`src/rtl/spi_word_slave_rx.sv`:
```
// rtl/spi_word_slave_rx.sv - SPI mode-0 word receiver, pins oversampled into i_Clk.
// Optional MISO return path enabled by SPI_SLAVE_MISO_EN.
module spi_word_slave_rx #(
    parameter int WORD_WIDTH = 16,
    parameter int CNT_WIDTH  = 8
) (
    input  logic                  i_Clk,
    input  logic                  i_Rst_L,
    input  logic                  i_SPI_Clk,
    input  logic                  i_SPI_CS_n,
    input  logic                  i_SPI_MOSI,
    output logic                  o_SPI_MISO,
    input  logic [WORD_WIDTH-1:0] i_TX_Word,
    output logic [WORD_WIDTH-1:0] o_RX_Word,
    output logic                  o_RX_DV,
    output logic                  o_Frame_Err,
    output logic [CNT_WIDTH-1:0]  o_Word_Count,
    output logic                  o_Busy
);
    localparam int BIT_W = $clog2(WORD_WIDTH);
    localparam logic [BIT_W-1:0] LAST_BIT = BIT_W'(WORD_WIDTH - 1);

    typedef enum logic {IDLE, ACTIVE} state_t;

    state_t state, state_next;

    logic sclk_s1, sclk_s2, sclk_h;
    logic cs_s1, cs_s2, cs_h;
    logic mosi_s1, mosi_s2;

    logic [BIT_W-1:0]      bit_cnt;
    logic [WORD_WIDTH-2:0] shift_reg;
    logic [WORD_WIDTH-1:0] shift_next;

    logic sclk_rise, cs_fall, cs_rise;
    logic frame_start, frame_end, bit_en, word_done;

    always_ff @(posedge i_Clk or negedge i_Rst_L) begin
        if (!i_Rst_L) begin
            sclk_s1 <= 1'b0; sclk_s2 <= 1'b0; sclk_h <= 1'b0;
            cs_s1   <= 1'b1; cs_s2   <= 1'b1; cs_h   <= 1'b1;
            mosi_s1 <= 1'b0; mosi_s2 <= 1'b0;
        end else begin
            sclk_s1 <= i_SPI_Clk;  sclk_s2 <= sclk_s1; sclk_h <= sclk_s2;
            cs_s1   <= i_SPI_CS_n; cs_s2   <= cs_s1;   cs_h   <= cs_s2;
            mosi_s1 <= i_SPI_MOSI; mosi_s2 <= mosi_s1;
        end
    end

    assign sclk_rise = sclk_s2 & ~sclk_h;
    assign cs_fall   = ~cs_s2 & cs_h;
    assign cs_rise   = cs_s2 & ~cs_h;
    assign o_Busy    = ~cs_s2;

    always_ff @(posedge i_Clk or negedge i_Rst_L) begin
        if (!i_Rst_L) state <= IDLE;
        else          state <= state_next;
    end

    // A CS_n edge in the same cycle as an SCLK edge takes priority.
    always_comb begin
        state_next  = state;
        frame_start = 1'b0;
        frame_end   = 1'b0;
        bit_en      = 1'b0;
        case (state)
            IDLE: begin
                if (cs_fall) begin
                    state_next  = ACTIVE;
                    frame_start = 1'b1;
                end
            end
            ACTIVE: begin
                if (cs_rise) begin
                    state_next = IDLE;
                    frame_end  = 1'b1;
                end else if (!cs_fall) begin
                    bit_en = sclk_rise;
                end
            end
            default: state_next = IDLE;
        endcase
    end

    assign word_done  = bit_en && (bit_cnt == LAST_BIT);
    assign shift_next = {shift_reg, mosi_s2};

    always_ff @(posedge i_Clk or negedge i_Rst_L) begin
        if (!i_Rst_L) begin
            bit_cnt      <= '0;
            shift_reg    <= '0;
            o_RX_Word    <= '0;
            o_RX_DV      <= 1'b0;
            o_Frame_Err  <= 1'b0;
            o_Word_Count <= '0;
        end else begin
            o_RX_DV     <= 1'b0;
            o_Frame_Err <= 1'b0;
            if (frame_start) begin
                bit_cnt      <= '0;
                o_Word_Count <= '0;
            end else if (frame_end) begin
                if (bit_cnt != '0) o_Frame_Err <= 1'b1;
                bit_cnt <= '0;
            end else if (state == IDLE) begin
                bit_cnt <= '0;
            end else if (bit_en) begin
                shift_reg <= shift_next[WORD_WIDTH-2:0];
                if (word_done) begin
                    o_RX_Word <= shift_next;
                    o_RX_DV   <= 1'b1;
                    bit_cnt   <= '0;
                    if (o_Word_Count != '1) o_Word_Count <= o_Word_Count + 1'b1;
                end else begin
                    bit_cnt <= bit_cnt + 1'b1;
                end
            end
        end
    end

`ifdef SPI_SLAVE_MISO_EN
    logic [WORD_WIDTH-1:0] tx_shift;
    logic                  skip_fall;
    logic                  sclk_fall;

    assign sclk_fall = ~sclk_s2 & sclk_h;

    // A word completes while SCLK is still high; the falling edge that follows
    // must present the freshly loaded MSB rather than shift it away.
    always_ff @(posedge i_Clk or negedge i_Rst_L) begin
        if (!i_Rst_L) begin
            tx_shift  <= '0;
            skip_fall <= 1'b0;
        end else if (frame_start) begin
            tx_shift  <= i_TX_Word;
            skip_fall <= 1'b0;
        end else if (word_done) begin
            tx_shift  <= i_TX_Word;
            skip_fall <= 1'b1;
        end else if (state == ACTIVE && !cs_rise && sclk_fall) begin
            if (skip_fall) skip_fall <= 1'b0;
            else           tx_shift  <= {tx_shift[WORD_WIDTH-2:0], 1'b0};
        end
    end

    assign o_SPI_MISO = (state == ACTIVE) ? tx_shift[WORD_WIDTH-1] : 1'b0;
`else
    logic unused_tx;
    assign unused_tx  = ^i_TX_Word;
    assign o_SPI_MISO = 1'b0;
`endif

endmodule

```
`config.mk`:
```
export PLATFORM = asap7
export DESIGN_NAME = spi_word_slave_rx
export DESIGN_NICKNAME = d
export VERILOG_FILES = /design/src/rtl/spi_word_slave_rx.sv
export SDC_FILE = /design/constraint.sdc
export NUM_CORES = 1
export LEC_CHECK = 0
export BUFFER_PORTS_ARGS = -buffer_cell BUFx2_ASAP7_75t_R
export CAP_MARGIN = 20
export CORE_MARGIN = 1
export CORE_UTILIZATION = 40
export CORNER = BC
export DETAILED_ROUTE_END_ITERATION = 16
export PLACE_DENSITY_LB_ADDON = 0.2
export SYNTH_ARGS = -nofsm -noshare
export SYNTH_HDL_FRONTEND = slang
export SYNTH_SLANG_ARGS = --single-unit
```
`constraint.sdc`:
```
# times in ps, capacitances in fF
create_clock -name i_Clk -period 321 [get_ports i_Clk]
set_clock_uncertainty 10 [all_clocks]
set_input_delay 64.2 -clock i_Clk [delete_from_list [all_inputs] [get_ports i_Clk]]
set_output_delay 64.2 -clock i_Clk [all_outputs]
set_load 1 [all_outputs]
```
# Word level (Yosys, flattened, before mapping)
# Cells that the tools add are included.
[totals] register_bits=54 latchBits=0 mem_bits_rw=0 rom_bits=0 input_bits=21 out_inout_bits=28 wordCells=67 mem_count=0
[op_classes] addsub=2 mul=0 n_div=0 n_lt_le_gt_ge=0 n_eq_ne=4 shifts=0 muxes=28 bitwise_logic=9 reduce_logical=9
[op_table] cell="$mux 8" n=6
[op_table] cell="$mux 4" n=5
[op_table] cell="$mux 1" n=16
[op_table] cell="$reduce_and 5->1" n=2
[op_table] cell="$add 8x1->8 const B" n=1
[op_table] cell="$ne 8x8->1 const B" n=1
[op_table] cell="$reduce_bool 2->1" n=4
[op_table] cell="$not 1->1" n=6
[op_table] cell="$add 4x1->4 const B" n=1
[op_table] cell="$eq 4x4->1 const B" n=1
[op_table] cell="$ne 4x1->1 const B" n=1
[op_table] cell="$reduce_and 4->1" n=1
[op_table] cell="$reduce_bool 4->1" n=1
[op_table] cell="$and 1x1->1" n=3
[op_table] cell="$ne 2x2->1 const B" n=1
[op_table] cell="$pmux 1 s2" n=1
[op_table] cell="$logic_and 1x1->1" n=1

# Depth between registers and ports, before layout
# Gate-level depths: netlist of the first run.
[logic_depth] word_depth=11 depth_mapped=7 mapped_depth_nobuf=4

# Least setup slack after synthesis of the first run
# No wires, ideal clock.
[synth_timing] path_kind="reg2reg" start="reg bit_cnt[0]" end="reg o_Word_Count[7]" setup_time_ps=15.2 arrival_ps=185.9 t_required_ps=295.8 setup_slack_ps=109.8 stages_incl_launch_ff=7 n_path_buf=2 period_less_slack_ps=211.2 path_cell_list="DFFASRHQNx1 > OR4x1 > OR5x1 > BUFx6f > BUFx6f > OR4x1 > AOI21x1"
[synth_between] elab_chain_len=4
[synth_rtl] element="start, declared" line_no="31" source="logic [BIT_W-1:0] bit_cnt;"
[synth_rtl] element="start signal, assigned" line_no="115" source="bit_cnt <= bit_cnt + 1'b1;"
[synth_rtl] element="$eq 4x4->1" line_no="85" source="assign word_done = bit_en && (bit_cnt == LAST_BIT);"
[synth_rtl] element="$logic_and 1x1->1" line_no="85"
[synth_rtl] element="$reduce_bool 2->1 (no source line)"
[synth_rtl] element="$reduce_and 5->1 (no source line)"
[synth_rtl] element="end signal, assigned" line_no="113" source="if (o_Word_Count != '1) o_Word_Count <= o_Word_Count + 1'b1;"
[synth_rtl] element="end, declared" line_no="17" source="output logic [CNT_WIDTH-1:0] o_Word_Count,"
# Every way passes these cells.
# A chain may end at the register's enable or synchronous reset.

# Worst setup path in the final report of the first run
[layout_timing] start="reg cs_s2" end="reg o_Word_Count[3]"
[layout_between] elab_chain_len=8 word_cells_on_any_way=18 cone_classes="1 x eq/ne; 8 x mux; 3 x bitwise; 6 x reduce/logical"
[layout_rtl] element="start, declared" line_no="28" source="logic cs_s1, cs_s2, cs_h;"
[layout_rtl] element="start signal, assigned" line_no="45" source="cs_s1 <= i_SPI_CS_n; cs_s2 <= cs_s1; cs_h <= cs_s2;"
[layout_rtl] element="$not 1->1" line_no="51" source="assign cs_fall = ~cs_s2 & cs_h;"
[layout_rtl] element="$and 1x1->1" line_no="51"
[layout_rtl] element="$mux 1" line_no="77" source="end else if (!cs_fall) begin"
[layout_rtl] element="$mux 1" line_no="74" source="if (cs_rise) begin"
[layout_rtl] element="$mux 1" line_no="66" source="case (state)"
[layout_rtl] element="$logic_and 1x1->1" line_no="85"
[layout_rtl] element="$reduce_bool 2->1 (no source line)"
[layout_rtl] element="$reduce_and 5->1 (no source line)"
# Several ways; a longest one is shown, not always the timed one.

==> results of run 1 <==
where the power goes:
group	internal (mW)	switching (mW)	total, mW
clock	0.0294	0.0803	0.110
combinational	0.0265	0.0299	0.0564
sequential	0.232	0.0452	0.277
total	0.288	0.155	0.443
per-stage QoR:
step / total power [mW] / cells
floorplan: 0.326 / 281
global placement: 0.339 / 374
detailed placement: 0.341 / 374
CTS: 0.448 / 382
global route: 0.461 / 382
finish: 0.443 / 382
area by class of cell:
cell class | instances | area (um2) | share of cell area (%)
clock buffers | 6 | 0.437 | 1.02
clock inverters | 2 | 0.160 | 0.374
inverters | 40 | 1.76 | 4.11
multi-input cells | 120 | 13.0 | 30.3
flip-flops and latches | 54 | 20.5 | 47.7
well taps | 70 | 2.04 | 4.76
tie cells | 55 | 2.41 | 5.61
repair buffers | 35 | 2.61 | 6.08
metal layers:
layer,vias to the layer above,GRT usage [%],share of wire (%)
M1,845,-,-
M2,1221,12.1,38
M3,81,11.1,52
M4,27,1.52,5.5
M5,0,1.82,3.9
M6,0,0,0
M7,-,0,0
cells by family after synthesis:
group	Yosys count	share of synthesized area, %
other cells	2	0.240
simple gates	66	17.1
compound gates	51	17.2
flops	54	56.1
fa+ha+maj	1	0.359
buf+inv	52	8.07
xor+xnor	2	0.919
cells in the final DEF, fill, tap and decap left out:
| cell | synthesis | routed |
|---|---|---|
| DFFASRHQNx1 | 54 | 54 |
| TIEHIx1 | 1 | 54 |
| INVx1 | 39 | 39 |
| BUFx2 | 7 | 37 |
| AND2x2 | 35 | 35 |
| AOI21x1 | 32 | 32 |
| OR4x1 | 7 | 7 |
| OA21x2 | 5 | 5 |
| OAI21x1 | 5 | 5 |
| AND5x1 | 5 | 5 |
| OA31x2 | 4 | 4 |
| BUFx3 | 1 | 4 |
| OR2x2 | 3 | 3 |
| OR3x1 | 3 | 3 |
| NAND2x1 | 3 | 3 |
| OR5x1 | 2 | 2 |
| AND4x1 | 2 | 2 |
| AND3x1 | 2 | 2 |
| NOR2x1 | 2 | 2 |
| OA211x2 | 2 | 2 |
| NOR3x1 | 2 | 2 |
| XOR2x1 | 1 | 1 |
| INVx2 | 1 | 1 |
| MAJx2 | 1 | 1 |
| XNOR2x2 | 1 | 1 |
| AOI22x1 | 1 | 1 |
| AO32x1 | 1 | 1 |
| AO21x1 | 1 | 1 |
| TIELOx1 | 1 | 1 |
| INVx4 | 0 | 1 |
| INVx3 | 0 | 1 |
worst max path at each step:
stage | startpoint | to | slack (ps) | cells past startpoint
after detailed placement | cs_s2 | o_Word_Count[3] | 68 | 5
after global placement | cs_s2 | o_Word_Count[3] | 67 | 5
after CTS | bit_cnt[0] | o_Word_Count[3] | 59 | 5
after global routing | bit_cnt[0] | o_Word_Count[3] | 50 | 5
after floorplan | bit_cnt[0] | o_Word_Count[7] | 110 | 6
final | cs_s2 | o_Word_Count[3] | 62 | 5
==> reports/results.ini, run 1 <==
[layout]
fin_area_um2 = 42.9
synthToLayoutAreaGrowth_pct = 17.5
finalNetCount = 332
largest_register_ffs = 16
diodes = 0
fill_cells = 482
drive_gt1_share_pct = 30.4
fin_util_pct = 47.8

[sta]
hold_viol = 0
setup_viol = 0
holdWs_ps = 4.62
fmax_ghz = 3.86
tns_ps = 0
rsz0062_at_grt = no
tightest_slew_ps = 92.1
slew_violations = 0
period_share_pct = 80.7
fin_crit_ps = 259
finalWorstSetupSlack_ps = 62.0
relSlewSlack_pct = 71.2

[global_routing]
grt_usage_pct = 5.42
grt_pass1_wl_um = 948
grt_max_degree = 29
grt_pass1_vias = 2078
grt.overflow.total = 0

[synth]
synthFlopType = DFFASRHQNx1
syn_inst = 228
yosysUniqueCellTypes = 30
syn_area_um2 = 36.5
yosysTopAreaCell = DFFASRHQNx1
avgSynthCellArea_um2 = 0.160
yosysTopAreaCellShare_pct = 56.1
synth-seq-area-share_pct = 56.1
async_flop_share_pct = 100
ys_seq_elements = 54
synthTopCellsByCount = 54 x DFFASRHQNx1, 39 x INVx1, 35 x AND2x2
yosysWarnings = 1
yosysMostFrequentCell = DFFASRHQNx1
synth.area.top_cells = DFFASRHQNx1 56%, AOI21x1 10%, AND2x2 8.4%

[clocking]
tritoncts = built
cts_buffer_depth = 2
cts_buffers = 5
holdBufCountCts = 0
cts_max_level = 2
clk_pin_slew_ps = 37
clockRootBuffer = BUFx2
cts.repair.resized = 0
clock_latency_ps = 44
cts_setup_buffers = 0
cts.sinks = 54

[setup_path]
r2r_cells = 5
cpLargestDelayFamily = simple AND/OR/NAND/NOR gates
slowest_stage = OR5x1
critPathCaptureType = flip-flop
r2r_start = cs_s2
critPathMaxStageDelay_ps = 70
timing.rr.end = o_Word_Count[3]
r2r_slack_ps = 62
critPathBufInv = 1
cp.required_ps = 340
cp-start-kind = flip-flop
crit_fanout = 15
path_cells = XOR2x1 > OR5x1 > BUFx3 > OAI21x1 > AND3x1
crit_type = reg -> reg
arrival_ps = 279

[detailed_routing]
vias = 2174
vias_per_cell = 5.69
wl_um = 562
first_pass_iters = 3
drt-m2-wl_um = 215
wl_m4_um = 31
wire_per_inst_um = 1.47
drt_iter0_markers = 68
m3_length_um = 293
drc = 0
ant_nets = 0

[die]
start_util_pct = 40.6
die-height_um = 11.6
ios = 49
die_x_um = 11.6
rows = 35
dieArea_um2 = 133
coreArea_um2 = 89.8

[power]
ir_worst_vdd_uv = 2180
power.density_mw_per_mm2 = 10300
leakagePower_nw = 19.0

[worst_hold_path]
min_from = i_SPI_MOSI
hold_path_class = in -> reg
hold_depth = 1
hold_end = mosi_s1

[placement]
gp_congestion = 0.520
place_area_um2 = 42.3
hpwl_um = 402
io_buffers = 31
dp_worst_setup_slack_ps = 67.9

[flow_run]
max_cap_violations = 0

[run_status]
status = finished clean

Power figures use the tool's default switching activity.
==> run 2, diff against run 1 <==
Clock period 321 ps to 241 ps, I/O delays scaled along.
==> reports/results.ini, run 2 (synthesis gave the netlist of run 1 again) <==
[run_status]
status = finished clean

[detailed_routing]
first_pass_iters = 2
drt_iter0_markers = 47
wl_m4_um = 32
vias = 2240
drc = 0
wire_per_inst_um = 1.41
drt-m2-wl_um = 217
m3_length_um = 290
vias_per_cell = 5.67
ant_nets = 0
wl_um = 558

[clocking]
cts.sinks = 54
tritoncts = built
holdBufCountCts = 6
cts_buffers = 5
cts_buffer_depth = 2
clock_latency_ps = 44
cts_max_level = 2
clk_pin_slew_ps = 37
clockRootBuffer = BUFx2
cts.repair.resized = 0
cts_setup_buffers = 0

[setup_path]
crit_fanout = 17
arrival_ps = 256
critPathCaptureType = flip-flop
cp-start-kind = flip-flop
r2r_cells = 5
crit_type = reg -> reg
cp.required_ps = 272

[layout]
finalNetCount = 345
fin_util_pct = 49.1
drive_gt1_share_pct = 33.2
diodes = 0
regArea_um2 = 20.5
largest_register_ffs = 16
layout.cells.non_filler = 395
synthToLayoutAreaGrowth_pct = 20.9
mostFrequentLayoutCells = 54 x DFFASRHQNx1, 54 x TIEHIx1, 42 x BUFx2, 39 x INVx1, 35 x AND2x2
fill_cells = 474
multi_input_comb_area_um2 = 13.0

[die]
ios = 49
rows = 35
dieArea_um2 = 133
die_x_um = 11.6
start_util_pct = 40.6
coreArea_um2 = 89.8
die-height_um = 11.6

[placement]
gp_congestion = 0.518
io_buffers = 31
hpwl_um = 403
place_inst = 381

[global_routing]
grt_usage_pct = 5.39
grt.overflow.total = 0
grt_pass1_wl_um = 960
grt_pass1_vias = 2168
grt_max_degree = 34

[sta]
tightest_slew_ps = 118
tns_ps = 0
setup_viol = 0
slew_violations = 0
period_share_pct = 93.1
hold_viol = 0
fin_crit_ps = 224
fmax_ghz = 4.46
relSlewSlack_pct = 63.2
rsz0062_at_grt = no

[power]
ir_worst_vdd_uv = 4280
power.density_mw_per_mm2 = 14000
leakagePower_nw = 20.4

[flow_run]
max_cap_violations = 0

[worst_hold_path]
hold_path_class = in -> async

==> run 2: path summary, 6_finish.rpt <==
kind                       startpoint         endpoint  slack (ps)
setup / recovery                 cs_h  o_Word_Count[6]          17
hold / removal                i_Rst_L            state           8
setup reg to reg                 cs_h  o_Word_Count[6]          17
hold reg to reg               mosi_s1          mosi_s2          22
max in group asynchronous     i_Rst_L     o_RX_Word[9]         143
min in group i_Clk         i_SPI_CS_n            cs_s1          13
==> run 2: layer usage <==
metal / GRT usage [%] / vias to the layer above / part of all wire (%)
M1: - / 871 / -
M2: 11.8 / 1263 / 39
M3: 11.4 / 82 / 52
M4: 1.58 / 24 / 5.7
M5: 1.54 / 0 / 3.2
M6: 0 / 0 / 0
M7: 0 / - / 0
==> run 2: worst max-delay path, stage by stage (launching register included) <==
cell and delay, ps:
DFFASRHQNx1 64, XOR2x1 24, OR5x1 36, BUFx3 25, OR5x1 33, OA211x2 26
==> run 2: area by class of cell <==
cell class,instances,area share (%)
sequential,54,46.4
multi-input combinational,120,29.5
timing repair buffer,48,8.42
tie,55,5.45
tap,70,4.63
inverter,40,4.00
clock buffer,6,1.22
clock inverter,2,0.429
==> run 2: metrics by stage <==
stage | worst slack [ps] | hold WS, ps | area [um2] | power (mW)
floorplan | 29.8 | 12.4 | 38.8 | 0.434
global placement | 25.0 | 21.1 | 43.0 | 0.457
detailed placement | 23.7 | 21.1 | 43.0 | 0.459
CTS | 16.5 | 9.37 | 44.1 | 0.625
global route | 10.3 | 8.99 | 44.1 | 0.643
finish | 16.6 | 7.85 | 44.1 | 0.619
==> run 2: where the power goes <==
part / switching (mW) / internal, mW
logic: 0.0457 / 0.0410
clock network: 0.113 / 0.0545
registers: 0.0558 / 0.309
==> run 3, diff against run 2 <==
Settings changed: CELL_PAD_IN_SITES_DETAIL_PLACEMENT set to 0, CELL_PAD_IN_SITES_GLOBAL_PLACEMENT set to 1.
==> reports/results.ini, run 3 (synthesis gave the netlist of run 1 again) <==
[power]
power.density_mw_per_mm2 = 14400
ir_worst_vdd_uv = 3620
leakagePower_nw = 20.7

[placement]
hpwl_um = 404
place_inst = 381
gp_congestion = 0.530
io_buffers = 31

[worst_hold_path]
hold_path_class = in -> async

[setup_path]
critPathBufInv = 1
r2r_slack_ps = 22
arrival_ps = 239
timing.rr.end = o_Word_Count[6]
critPathCaptureType = flip-flop
endpoint = o_Word_Count[6]
r2r_start = cs_s2
crit_fanout = 10
path_cells = BUFx3 > XNOR2x2 > AND4x1 > AND5x1 > OA211x2
critPathMaxStageDelay_ps = 54
cpLargestDelayFamily = simple AND/OR/NAND/NOR gates
slowest_stage = DFFASRHQNx1
r2r_cells = 5
crit_type = reg -> reg
cp.required_ps = 261
cp.depth = 5
crit_start = cs_s2
cp-start-kind = flip-flop

[global_routing]
grt_pass1_wl_um = 962
grt.overflow.total = 0
grt_usage_pct = 5.47
grt_pass1_vias = 2100
grt_max_degree = 32

[flow_run]
max_cap_violations = 0

[sta]
slew_violations = 0
period_share_pct = 91.1
setup_viol = 0
rsz0062_at_grt = no
tightest_slew_ps = 107
relSlewSlack_pct = 66.6
tns_ps = 0
fin_crit_ps = 219
fmax_ghz = 4.56
hold_viol = 0

[clocking]
cts_buffer_depth = 2
holdBufCountCts = 3
cts_max_level = 2
cts.repair.resized = 0
cts_setup_buffers = 0
clk_pin_slew_ps = 33
tritoncts = built
cts_buffers = 5
clock_latency_ps = 42
clockRootBuffer = BUFx2
cts.sinks = 54

[layout]
largest_register_ffs = 16
layout.cells.non_filler = 395
drive_gt1_share_pct = 33.2
fill_cells = 498
synthToLayoutAreaGrowth_pct = 21.4
diodes = 0
mostFrequentLayoutCells = 54 x DFFASRHQNx1, 54 x TIEHIx1, 43 x BUFx2, 39 x INVx1, 35 x AND2x2
finalNetCount = 345

[die]
start_util_pct = 40.6
coreArea_um2 = 89.8
die-height_um = 11.6
dieArea_um2 = 133
ios = 49
rows = 35
die_x_um = 11.6

[detailed_routing]
wire_per_inst_um = 1.45
first_pass_iters = 3
ant_nets = 0
drt-m2-wl_um = 235
wl_m4_um = 29
m3_length_um = 286
vias = 2257
top_layer = M5
drc = 0
vias_per_cell = 5.71
drt_iter0_markers = 76
wl_um = 573

[run_status]
status = finished clean

run 3: area by class of cell:
cell class              count  area, um2  share of cell area (%)
clock buffers               8      0.846                    1.91
inverters                  40       1.76                    3.98
multi-input cells         120       13.0                    29.4
flip-flops and latches     54       20.5                    46.2
well taps                  70       2.04                    4.61
tie cells                  55       2.41                    5.43
repair buffers             48       3.78                    8.52
run 3: worst min-delay path by stage:
| stage | startpoint | endpoint | depth (start not counted) |
|---|---|---|---|
| after floorplan | i_Rst_L | cs_h | 0 |
| after global placement | cs_s1 | cs_s2 | 1 |
| after detailed placement | sclk_s1 | sclk_s2 | 1 |
| after CTS | i_SPI_MOSI | mosi_s1 | 2 |
| after global routing | i_Rst_L | sclk_s1 | 1 |
| final | i_Rst_L | sclk_s1 | 1 |
run 3: routing by layer:
| layer | track usage, % | vias to the layer above |
|---|---|---|
| M1 | - | 871 |
| M2 | 12.4 | 1294 |
| M3 | 10.8 | 68 |
| M4 | 1.69 | 24 |
| M5 | 1.94 | 0 |
| M6 | 0 | 0 |
| M7 | 0 | - |
run 3: per-stage QoR:
stage	worst slack, ps	cell area (um2)	hold WS (ps)	total power, mW	util [%]
after floorplan	29.8	38.8	12.4	0.434	-
after detailed placement	26.3	43.0	21.6	0.460	47.9
final	21.5	44.3	7.23	0.637	49.3
after CTS	22.3	44.1	1.25	0.642	49.1
after global routing	16.9	44.3	7.00	0.661	49.3
after global placement	26.8	43.0	21.1	0.458	47.9
run 3: where the power goes:
| group | switching [mW] | internal (mW) | leakage, nW |
|---|---|---|---|
| clock | 0.104 | 0.0807 | 0.641 |
| combinational | 0.0452 | 0.0410 | 14.1 |
| sequential | 0.0567 | 0.309 | 5.91 |
| total | 0.206 | 0.431 | 20.7 |
